--- src/rtl/sobel_radicand_gen.sv ---
// sobel_radicand_gen: bit-serial Gx^2 + Gy^2 radicand engine
// Saturates to OUT_W bits and hands off over valid/ready.
module sobel_radicand_gen #(
    parameter int IN_W  = 11,
    parameter int OUT_W = 16
) (
    input  logic                   clk,
    input  logic                   rst,
    input  logic                   in_valid,
    output logic                   in_ready,
    input  logic signed [IN_W-1:0] gx,
    input  logic signed [IN_W-1:0] gy,
    output logic                   out_valid,
    input  logic                   out_ready,
    output logic [OUT_W-1:0]       radicand,
    output logic                   sat
);

    localparam int CNT_W = (IN_W > 1) ? $clog2(IN_W) : 1;
    localparam int ACC_W = 2 * IN_W + 1;
    localparam logic [CNT_W-1:0] LAST = CNT_W'(IN_W - 1);

    typedef enum logic [1:0] {
        S_IDLE,
        S_SQX,
        S_SQY,
        S_DONE
    } state_t;

    state_t r_state;
    state_t w_state_next;

    logic [IN_W-1:0]  r_mag_x;
    logic [IN_W-1:0]  r_mag_y;
    logic [ACC_W-1:0] r_acc;
    logic [CNT_W-1:0] r_cnt;
    logic [OUT_W-1:0] r_radicand;
    logic             r_sat;

    logic [IN_W-1:0]  w_abs_x;
    logic [IN_W-1:0]  w_abs_y;
    logic [IN_W-1:0]  w_mag;
    logic             w_bit;
    logic             w_last;
    logic             w_accept;
    logic [ACC_W-1:0] w_shift;
    logic [ACC_W-1:0] w_acc_next;
    logic             w_sat;

    // Two's-complement magnitude; -2^(IN_W-1) maps to 2^(IN_W-1) unsigned.
    assign w_abs_x = gx[IN_W-1] ? (~gx + 1'b1) : gx;
    assign w_abs_y = gy[IN_W-1] ? (~gy + 1'b1) : gy;

    assign in_ready  = (r_state == S_IDLE) && !rst;
    assign out_valid = (r_state == S_DONE);
    assign radicand  = r_radicand;
    assign sat       = r_sat;
    assign w_accept  = in_valid && in_ready;

    // One shift-add step of the multiplier currently squaring.
    assign w_mag      = (r_state == S_SQX) ? r_mag_x : r_mag_y;
    assign w_bit      = w_mag[r_cnt];
    assign w_last     = (r_cnt == LAST);
    assign w_shift    = ACC_W'(w_mag) << r_cnt;
    assign w_acc_next = r_acc + (w_bit ? w_shift : '0);
    assign w_sat      = |w_acc_next[ACC_W-1:OUT_W];

    // State register.
    always_ff @(posedge clk) begin
        if (rst) begin
            r_state <= S_IDLE;
        end else begin
            r_state <= w_state_next;
        end
    end

    // Next-state logic.
    always_comb begin
        w_state_next = r_state;
        unique case (r_state)
            S_IDLE: if (w_accept) w_state_next = S_SQX;
            S_SQX:  if (w_last) w_state_next = S_SQY;
            S_SQY:  if (w_last) w_state_next = S_DONE;
            S_DONE: if (out_ready) w_state_next = S_IDLE;
            default: w_state_next = S_IDLE;
        endcase
    end

    // Datapath: capture, accumulate, and load the saturated result.
    always_ff @(posedge clk) begin
        if (rst) begin
            r_mag_x    <= '0;
            r_mag_y    <= '0;
            r_acc      <= '0;
            r_cnt      <= '0;
            r_radicand <= '0;
            r_sat      <= 1'b0;
        end else begin
            unique case (r_state)
                S_IDLE: begin
                    if (w_accept) begin
                        r_mag_x <= w_abs_x;
                        r_mag_y <= w_abs_y;
                        r_acc   <= '0;
                        r_cnt   <= '0;
                    end
                end
                S_SQX, S_SQY: begin
                    r_acc <= w_acc_next;
                    r_cnt <= w_last ? '0 : r_cnt + 1'b1;
                    if (r_state == S_SQY && w_last) begin
                        r_radicand <= w_sat ? '1 : w_acc_next[OUT_W-1:0];
                        r_sat      <= w_sat;
                    end
                end
                default: begin
                end
            endcase
        end
    end

endmodule

--- config.mk ---
export PLATFORM = ihp-sg13g2
export DESIGN_NAME = sobel_radicand_gen
export DESIGN_NICKNAME = d
export VERILOG_FILES = /design/src/rtl/sobel_radicand_gen.sv
export SDC_FILE = /design/constraint.sdc
export NUM_CORES = 1
export LEC_CHECK = 0
export ABC_AREA = 1
export BUFFER_PORTS_ARGS = -buffer_cell sg13g2_buf_2
export CORE_MARGIN = 22
export CORE_UTILIZATION = 55
export CTS_CLUSTER_DIAMETER = 30
export DETAILED_ROUTE_END_ITERATION = 6
export PLACE_DENSITY = 0.74
export SYNTH_ARGS = -nofsm -noshare
export SYNTH_HDL_FRONTEND = slang
export SYNTH_SLANG_ARGS = --single-unit
--- constraint.sdc ---
create_clock -name clk -period 5.05 [get_ports clk]
set_input_delay 0.7575 -clock clk [delete_from_list [all_inputs] [get_ports clk]]
set_output_delay 0.7575 -clock clk [all_outputs]
set_load 0.01 [all_outputs]
==> impl_metrics.tcl, run 1 <==
set metrics [dict create \
    status "complete, but fails checks" \
    violations "max-fanout violations" \
    startpoint_type "flip-flop" \
    synth_seq_area_share 0.364 \
    final_cells 889 \
    syn2layout_area_growth_pct 14.3 \
    slew_violations 0 \
    drv_cap 0 \
    clk_latency_ns 0.34 \
    synth-simple-area-share 0.331 \
    power.leakage_nw 398 \
    synth_xor_area_frac 0.0634 \
    io_pins 45 \
    finalCritPeriodShare 0.726 \
    tns_ns 0 \
    rsz0062_at_grt "false" \
    avgSynthCellArea_um2 12.4 \
    worstMarginPinSlew_ns 0.245 \
    hpwl_um 14100 \
    relSlewSlack 0.902 \
    antenna_found_initial 0 \
    hold_slack_ns 0.298 \
    synth_area_leaders "dfrbpq_1 (36%), nand2_1 (13%), a21oi_1 (9.1%)" \
    synthesis.area_mm2 0.00916 \
    place_inst 860 \
    drc 0 \
    ys_warn_count 1 \
    finalSetupViolCount 0 \
    core-area_mm2 0.0160 \
    cts_setup_buffers 0 \
    synth-main-ff-cell "dfrbpq_1" \
    final_area_mm2 0.0105 \
    start_util 0.571 \
    cpMaxStageDelayCell "dfrbpq_1" \
    cts.sinks 68 \
    drive_above_1_share 0.124 \
    min-delay-path-class "flip-flop to flip-flop" \
    cts.reportedPaths.clkPinSlew_ns 0.03 \
    routed_wl_um 17200 \
    placed_area_mm2 0.0100 \
    clockRootBuffer "buf_4" \
    critPathCaptureType "flip-flop" \
    synthCells 740 \
    cts_tree "built" \
    hold_buffers 0 \
    wl_per_cell_um 19.3 \
    muxShareOfSynthArea 0.00614 \
    tap_cells 0 \
    die_h_um 173 \
    diodes 0 \
    crit_type "flip-flop to flip-flop" \
    rrSetupSlack_ns 1.38 \
    grt_max_degree 17 \
    clockBufferDepth 2 \
    num-fill-cells 850 \
    worstPathArrival_ns 3.89 \
    drv_fanout 1 \
    grt_overflow 0 \
    multi_input_area_mm2 0.00499 \
    via_count 4742 \
    num_rows 33 \
    die_w_um 173 \
    finalHoldViolations 0 \
    crit_required_ns 5.27 \
    cts.htree.levels 4 \
    die_area_mm2 0.0299 \
    finalNetCount 905 \
    synth_comb_area_leader "simple AND/OR/NAND/NOR gates" \
    cts_resized 0 \
    grt_pass1_vias 4800 \
    grt_pass1_wl_um 27900 \
    drt_iter0_drc 196 \
    synth_top_area_share 0.364 \
    drtAntennaViolNets 0 \
    cts_inserted_buffers 17 \
    ys_ff_latch 68 \
    ff_latch_area_mm2 0.00333 \
    drt_pre_antenna_iters 4 \
    avgViaCountPerCell 5.33 \
    finalWorstPathRequiredPeriod_ns 3.67 \
    io_buffers 44 \
    ir_drop_uv 1720 \
    synth_compound_area_frac 0.145 \
    finalClockSkew_ns 0.00420 \
    synthDistinctLibCells 31 \
    path_max_fanout 8 \
    crit_path_frequent_cell "nand2_2" \
    crit_path_max_incr_delay_ns 0.26 \
    grt_usage 0.0787 \
    gp_congestion 0.507 \
    power_density_mw_per_mm2 151 \
    fmax_ghz 0.273 \
    synth_area_leader_cell "dfrbpq_1" \
]
-- worst max-delay path, delay by kind of cell (launching register included) --
| kind | cells | cell delay [ns] |
|---|---|---|
| simple gates | 27 | 2.23 |
| buf+inv | 4 | 0.62 |
| compound gates | 3 | 0.35 |
| flops | 1 | 0.26 |
| xor+xnor | 1 | 0.13 |
-- metal layers --
metal / GRT usage / up-vias / routed length (um)
Metal4: 0.00344 / 0 / 711
Metal2: 0.188 / 2032 / 8690
Metal3: 0.130 / 116 / 7800
Metal5: 0 / - / 0
Metal1: - / 2594 / -
-- layout make-up --
type	instances	area share
clock inverter	12	0.00624
timing repair buffer	83	0.0652
clock buffer	17	0.0374
tie	68	0.0471
multi-input combinational	551	0.477
sequential	68	0.318
inverter	90	0.0487
-- sequential cells by signal, indices dropped and copies added (netlist names) --
name      count
r_acc        23
r_cnt         4
r_mag_x      11
r_mag_y      11
r_state       2
radicand     16
sat           1
-- through the flow --
step                      utilization  power, W  worst slack [ns]
after detailed placement        0.624   0.00118              1.43
after global routing            0.652   0.00167              1.01
after CTS                       0.652   0.00159              1.42
after floorplan                     -   0.00109              2.03
after global placement          0.624   0.00117              1.60
final                           0.652   0.00158              1.38
-- synth_stat cells, types with 2 or more instances --
cell type / instances
nand2_1: 163
a21oi_1: 92
inv_1: 87
dfrbpq_1: 68
nor2_1: 57
o21ai_1: 46
nand2b_1: 34
nand3_1: 27
nor2b_1: 25
xnor2_1: 25
buf_1: 24
nand2_2: 19
nor2b_2: 17
xor2_1: 15
and2_1: 7
a22oi_1: 4
nor2_2: 4
nor3_1: 4
nor4_1: 4
buf_8: 3
a21oi_2: 2
buf_4: 2
mux2_1: 2
nand2b_2: 2
-- path summary, 6_finish.rpt --
kind	from	end	cells past startpoint
worst max-delay path	r_state[1]$_SDFFE_PP0P_	sat$_SDFFE_PP0P_	35
worst min-delay path	r_mag_x[0]$_SDFFE_PP0P_	r_mag_x[0]$_SDFFE_PP0P_	2
worst max register to register	r_state[1]$_SDFFE_PP0P_	sat$_SDFFE_PP0P_	35
worst min register to register	r_mag_x[0]$_SDFFE_PP0P_	r_mag_x[0]$_SDFFE_PP0P_	2
-- cells by family after synthesis --
kind of cell	after synthesis
AND/OR/NAND/NOR	364
AO/OA/AOI/OAI	144
multiplexers	3
other	1
XOR/XNOR	40
flip-flops	68
buffers and inverters	120
-- where the power goes --
group	switching, W	internal, W
clock	0.000166	0.000246
sequential	0.0000204	0.000785
combinational	0.000231	0.000135
-- layout by cell type, fill, tap and decap left out, drive strengths merged, types with 5 or more instances in the layout --
| cell | netlist | layout |
|---|---|---|
| nand2b | 36 | 36 |
| xor2 | 15 | 15 |
| xnor2 | 25 | 25 |
| a21oi | 94 | 94 |
| dfrbpq | 68 | 68 |
| buf | 30 | 100 |
| nand3 | 27 | 27 |
| nor2 | 61 | 61 |
| nor2b | 42 | 42 |
| nand2 | 182 | 182 |
| tiehi | 1 | 68 |
| and2 | 7 | 7 |
| nor3 | 5 | 5 |
| inv | 90 | 102 |
| o21ai | 46 | 46 |
(Power assumes the default switching activity.)
==> run 2, diff against run 1 <==
==> constraint.sdc (replaced) <==
create_clock -name clk -period 3.5 [get_ports clk]
set_input_delay 0.525 -clock clk [delete_from_list [all_inputs] [get_ports clk]]
set_output_delay 0.525 -clock clk [all_outputs]
set_load 0.01 [all_outputs]
==> run 2 against run 1 <==
The run still ends with max-fanout violations unresolved. Sequential power grew 44%. Highest routed layer is now Metal5. Critical path depth increased by 6. Clock power is 42% higher. Maximum frequency up 12%. Count of clock-buffer cells in the layout unchanged.
==> impl_metrics.tcl, run 2 (synthesis gave the netlist of run 1 again) <==
set metrics [dict create \
    rrSetupSlack_ns 0.23 \
    clockRootBuffer "buf_4" \
    via_count 4904 \
    critPathCaptureType "flip-flop" \
    avgViaCountPerCell 5.35 \
    min-delay-start "r_mag_x[1]$_SDFFE_PP0P_" \
    io_pins 45 \
    routed_wl_um 17700 \
    violations "max-fanout violations" \
    grt_pass1_vias 4825 \
    cpMaxStageDelayCell "dfrbpq_2" \
    worstMarginPinSlew_ns 0.216 \
    hpwl_um 14000 \
    hold_path_end "r_mag_x[1]$_SDFFE_PP0P_" \
    hold_depth 2 \
    slew_violations 0 \
    finalWorstPathRequiredPeriod_ns 3.27 \
    relSlewSlack 0.914 \
    die_h_um 173 \
    io_buffers 44 \
    crit_required_ns 3.71 \
    start_util 0.571 \
    crit_path_frequent_cell "nand2_2" \
    finalNetCount 933 \
    startpoint_type "flip-flop" \
    drv_fanout 1 \
    drt_iter0_drc 294 \
    num_rows 33 \
    grt_max_degree 17 \
    pre_cts_ws_ns 0.0157 \
    die_area_mm2 0.0299 \
    largest_reg_flops 23 \
    antenna_found_initial 0 \
    grt_pass1_wl_um 28100 \
    worstPathArrival_ns 3.48 \
    fmax_ghz 0.306 \
    drc 0 \
    drive_above_1_share 0.145 \
    final_common_cell "nand2_1" \
    clockBufferDepth 2 \
    drt_pre_antenna_iters 4 \
    path_max_fanout 6 \
    fin_util 0.674 \
    status "complete, but fails checks" \
    cts.sinks 68 \
    timing.rr.end "r_acc[22]$_SDFFE_PP0P_" \
    power.leakage_nw 368 \
    finalHoldViolations 0 \
    timing.final.ws_setup_ns 0.233 \
    grt_usage 0.0791 \
    cts.reportedPaths.clkPinSlew_ns 0.03 \
    wl_per_cell_um 19.3 \
    tap_cells 0 \
    largest-register "r_acc" \
    drtAntennaViolNets 0 \
    drv_cap 0 \
    die_w_um 173 \
    power_density_mw_per_mm2 217 \
    finalClockSkew_ns 0.00729 \
    crit_path_max_incr_delay_ns 0.21 \
    diodes 0 \
    finalCritPeriodShare 0.933 \
    most-common-layout-cells "nand2_1 (154), inv_1 (99), a21oi_1 (92)" \
    ir_drop_uv 6700 \
    core-area_mm2 0.0160 \
    rr_startpoint "r_state[1]$_SDFFE_PP0P_" \
    grt_overflow 0 \
    worst-r2r-cell-count 41 \
    finalSetupViolCount 0 \
    syn2layout_area_growth_pct 18.0 \
    clk_latency_ns 0.34 \
    cts_tree "built" \
    gp_congestion 0.505 \
    min-delay-path-class "flip-flop to flip-flop" \
    cts.htree.levels 4 \
    crit_type "flip-flop to flip-flop" \
    cts_inserted_buffers 17 \
]
-- run 2: cell types whose count changed in the layout (fill, tap and decap cells not counted) --
cell / previous run / this run
buf_8: 16 / 20
buf_4: 1 / 3
nor2b_2: 17 / 21
nor2b_1: 25 / 21
buf_2: 44 / 45
nand2_1: 163 / 154
nand2_2: 19 / 28
nor2_1: 57 / 55
dfrbpq_1: 68 / 67
buf_1: 39 / 60
nor2_2: 4 / 6
dfrbpq_2: 0 / 1
-- run 2: timing repair --
item                                    CTS  global route
cloned                                    0             0
setup buffers                             0            23
pin swaps                                 0            12
hold buffers                              0             0
endpoints found under the setup margin    1            17
resized for setup                         2            24
-- run 2: final cells by class --
type / instances / area [um^2]
inverter: 90 / 510
timing repair buffer: 111 / 967
tie: 68 / 494
clock inverter: 12 / 65.3
multi-input combinational: 551 / 5050
sequential: 68 / 3330
fill: 900 / 5240
clock buffer: 17 / 392
-- run 2: worst max path at each step --
stage                                        from                  endpoint  slack [ns]
after floorplan           r_state[1]$_SDFFE_PP0P_          sat$_SDFFE_PP0P_        0.48
after global placement    r_state[1]$_SDFFE_PP0P_  radicand[1]$_SDFFE_PP0P_        0.16
after detailed placement  r_state[1]$_SDFFE_PP0P_  radicand[4]$_SDFFE_PP0P_        0.02
after CTS                 r_state[1]$_SDFFE_PP0P_  radicand[4]$_SDFFE_PP0P_        0.03
after global routing      r_state[1]$_SDFFE_PP0P_    r_acc[22]$_SDFFE_PP0P_       -0.04
final                     r_state[1]$_SDFFE_PP0P_    r_acc[22]$_SDFFE_PP0P_        0.23
-- run 2: critical path: cells and delay by family, from the launching register on --
kind            cells  cell delay [ns]
flops               1             0.21
simple gates       28             1.78
compound gates      5             0.55
buf+inv             8             0.62
-- run 2: metrics by stage --
step	hold slack (ns)	area [um^2]	cells	TNS, ns	total power [W]
after floorplan	0.267	9650	807	0	0.00158
after global placement	0.278	10100	865	0	0.00169
after detailed placement	0.286	10100	865	0	0.00170
after CTS	0.296	10500	894	0	0.00230
after global routing	0.319	10800	917	-0.255	0.00246
final	0.298	10800	917	0	0.00234
-- run 2: per-layer routing --
| layer | track usage | vias to the layer above | routed length (um) |
|---|---|---|---|
| Metal2 | 0.200 | 2108 | 9480 |
| Metal3 | 0.125 | 136 | 7520 |
| Metal5 | 0 | - | 3 |
| Metal1 | - | 2658 | - |
| Metal4 | 0 | 2 | 684 |
-- run 2: power by group --
group	switching, W	total (W)	internal, W
sequential	0.0000283	0.00116	0.00113
combinational	0.000364	0.000597	0.000233
clock	0.000228	0.000583	0.000355
total	0.000620	0.00234	0.00172
==> run 3, diff against run 2 <==
--- a/config.mk
+++ b/config.mk
@@ -5,13 +5,13 @@
 export SDC_FILE = /design/constraint.sdc
 export NUM_CORES = 1
 export LEC_CHECK = 0
-export ABC_AREA = 1
 export BUFFER_PORTS_ARGS = -buffer_cell sg13g2_buf_2
 export CORE_MARGIN = 22
 export CORE_UTILIZATION = 55
 export CTS_CLUSTER_DIAMETER = 30
 export DETAILED_ROUTE_END_ITERATION = 6
-export PLACE_DENSITY = 0.74
+export PLACE_DENSITY = 0.73
+export SLEW_MARGIN = 15
 export SYNTH_ARGS = -nofsm -noshare
 export SYNTH_HDL_FRONTEND = slang
 export SYNTH_SLANG_ARGS = --single-unit
==> run 3 against run 2 <==
The flow still finishes with violations (max-fanout violations). Clock skew is 0.0063 ns higher. Area after synthesis is 25% higher. Synthesized cell count is 14% higher. Clock power is 70% higher. Maximum frequency is 1.3% lower. Routed wire length is 38% higher. Sequential power is 5% lower. Design area is 21% higher. Global-route usage is 1.2 points higher. Highest routed layer unchanged. Non-clock buffer count is 17 higher. Largest cell class unchanged. Sequential share of layout area is 5.3 points lower. Core utilization is 2.3 points lower.
==> impl_metrics.tcl, run 3 <==
set metrics [dict create \
    drc 0 \
    die_w_um 188 \
    cts.htree.levels 4 \
    synth_compound_area_frac 0.199 \
    most-common-layout-cells "o21ai_1 (107), nor2_1 (82), dfrbpq_1 (68), tiehi (68), nand2_1 (67)" \
    synth_seq_area_share 0.292 \
    finalNetCount 1010 \
    gp_congestion 0.530 \
    drive_above_1_share 0.106 \
    tap_cells 0 \
    antenna_found_initial 0 \
    synth_common_cells "o21ai_1 (107), nor2_1 (82), dfrbpq_1 (68), nand2_1 (68), buf_1 (51)" \
    synthDistinctLibCells 39 \
    route.metal4.wl_um 1820 \
    drtAntennaViolNets 0 \
    grt_overflow 0 \
    finalCritPeriodShare 0.945 \
    place_inst 955 \
    cp_top_family "simple AND/OR/NAND/NOR gates" \
    cts.reportedPaths.clkPinSlew_ns 0.03 \
    violations "max-fanout violations" \
    drt_iter0_drc 542 \
    crit_path_frequent_cell "buf_2" \
    grt_max_degree 17 \
    finalHoldViolations 0 \
    finalSetupViolCount 0 \
    drt_pre_antenna_iters 5 \
    via_count 6529 \
    crit_type "flip-flop to flip-flop" \
    synthCells 843 \
    die_area_mm2 0.0354 \
    slew_violations 0 \
    synth_xor_area_frac 0.0611 \
    diodes 0 \
    path_cells "nor2b_2, buf_2, mux4_1, a22oi_1, nand3_1, a221oi_1, buf_2, buf_1, nor3_2, or3_1, and2_2, a221oi_1, buf_4, o21ai_1, or4_1, nand3_1, xnor2_1, nor4_2, buf_2, buf_4, a21oi_1" \
    synth_area_leader_cell "dfrbpq_1" \
    num_rows 37 \
    synth_top_area_share 0.292 \
    num-fill-cells 1031 \
    avgSynthCellArea_um2 13.5 \
    fmax_ghz 0.302 \
    grt_pass1_wl_um 38800 \
    core-area_mm2 0.0201 \
    largest_reg_flops 23 \
    cts_tree "built" \
    cts_inserted_buffers 17 \
    muxShareOfSynthArea 0.0929 \
    synthesis.area_mm2 0.0114 \
    hold_slack_ns 0.318 \
    clk_latency_ns 0.30 \
    syn2layout_area_growth_pct 14.5 \
    min-delay-path-class "flip-flop to flip-flop" \
    power_density_mw_per_mm2 181 \
    start_util 0.569 \
    path_buf_inv 6 \
    cpMaxStageDelayCell "or4_1" \
    synth_comb_area_leader "simple AND/OR/NAND/NOR gates" \
    ir_drop_uv 2860 \
    final_cells 994 \
    path_max_fanout 8 \
    wl_per_cell_um 24.5 \
    worstPathArrival_ns 3.49 \
    ys_ff_latch 68 \
    crit_path_max_incr_delay_ns 0.22 \
    io_buffers 44 \
    route.metal3.wl_um 10400 \
    startpoint_type "flip-flop" \
    grt_pass1_vias 6151 \
    synth_area_leaders "dfrbpq_1 (29%), o21ai_1 (8.5%), nor2_1 (5.2%)" \
    worstMarginPinSlew_ns 0.378 \
    cts.sinks 68 \
    synth-main-ff-cell "dfrbpq_1" \
    power.leakage_nw 514 \
    drv_cap 0 \
    wl_metal2_um 12000 \
    hold_buffers 0 \
    final_common_cell "o21ai_1" \
    io_pins 45 \
    crit_required_ns 3.68 \
    die_h_um 188 \
    synth.most_common_cell "o21ai_1" \
    clockRootBuffer "buf_8" \
    status "complete, but fails checks" \
    grt_usage 0.0915 \
    synth-simple-area-share 0.272 \
    rrSetupSlack_ns 0.19 \
    avgViaCountPerCell 6.57 \
    finalClockSkew_ns 0.0136 \
    largest-register "r_acc" \
    routed_wl_um 24400 \
    clockBufferDepth 2 \
    critPathCaptureType "flip-flop" \
    relSlewSlack 0.849 \
    hpwl_um 19700 \
    finalWorstPathRequiredPeriod_ns 3.31 \
    ys_warn_count 1 \
    drv_fanout 1 \
]
run 3: layer usage:
metal / vias to the layer above / track usage / part of all wire
Metal5: - / 0 / 0.0057
Metal4: 18 / 0.00326 / 0.075
Metal3: 342 / 0.140 / 0.43
Metal2: 2926 / 0.234 / 0.49
Metal1: 3243 / - / -
run 3: final timing paths:
path                           startpoint                  endpoint  cells past startpoint
setup reg to reg  r_state[0]$_SDFFE_PP0P_  radicand[4]$_SDFFE_PP0P_                     21
setup / recovery  r_state[0]$_SDFFE_PP0P_  radicand[4]$_SDFFE_PP0P_                     21
hold / removal    r_mag_x[0]$_SDFFE_PP0P_   r_mag_x[0]$_SDFFE_PP0P_                      2
hold reg to reg   r_mag_x[0]$_SDFFE_PP0P_   r_mag_x[0]$_SDFFE_PP0P_                      2
run 3: worst min-delay path, cell delays in order (launching register included):
cell and delay, ns:
dfrbpq_1 0.19, nand2_1 0.05, o21ai_1 0.05
run 3: metrics by stage:
step                TNS [ns]   util  worst slack, ns  area [um^2]  power [W]
detailed placement         0  0.604           0.0390        12100    0.00138
floorplan                  0      -            0.423        11900    0.00132
global route          -0.267  0.651          -0.0413        13100    0.00245
finish                     0  0.651            0.191        13100    0.00237
CTS                        0  0.644           0.0256        12900    0.00238
global placement           0  0.604            0.126        12100    0.00137
run 3: timing repair:
item / in CTS / in global routing
endpoints found under the setup margin: 0 / 17
endpoints found under the hold margin: 0 / 0
setup buffers: 0 / 10
gates resized for setup: 0 / 15
run 3: final cells by class:
cell class	instances	area [um^2]	area share
repair buffers	128	1100	0.0844
clock inverters	12	65.3	0.00500
tie cells	68	494	0.0378
flip-flops and latches	68	3330	0.255
multi-input cells	672	7160	0.548
inverters	29	163	0.0125
clock buffers	17	749	0.0573
run 3: cell families (layout without fill, tap and decap cells):
group           after synthesis  count (layout)
compound gates              224             224
simple gates                355             355
flops                        68              68
xor+xnor                     48              48
other cells                   1              68
mux                          45              45
buf+inv                     102             186
run 3: where the power goes:
| part | internal [W] | switching (W) |
|---|---|---|
| clock | 0.000694 | 0.000295 |
| sequential | 0.00108 | 0.0000200 |
| combinational | 0.000121 | 0.000160 |
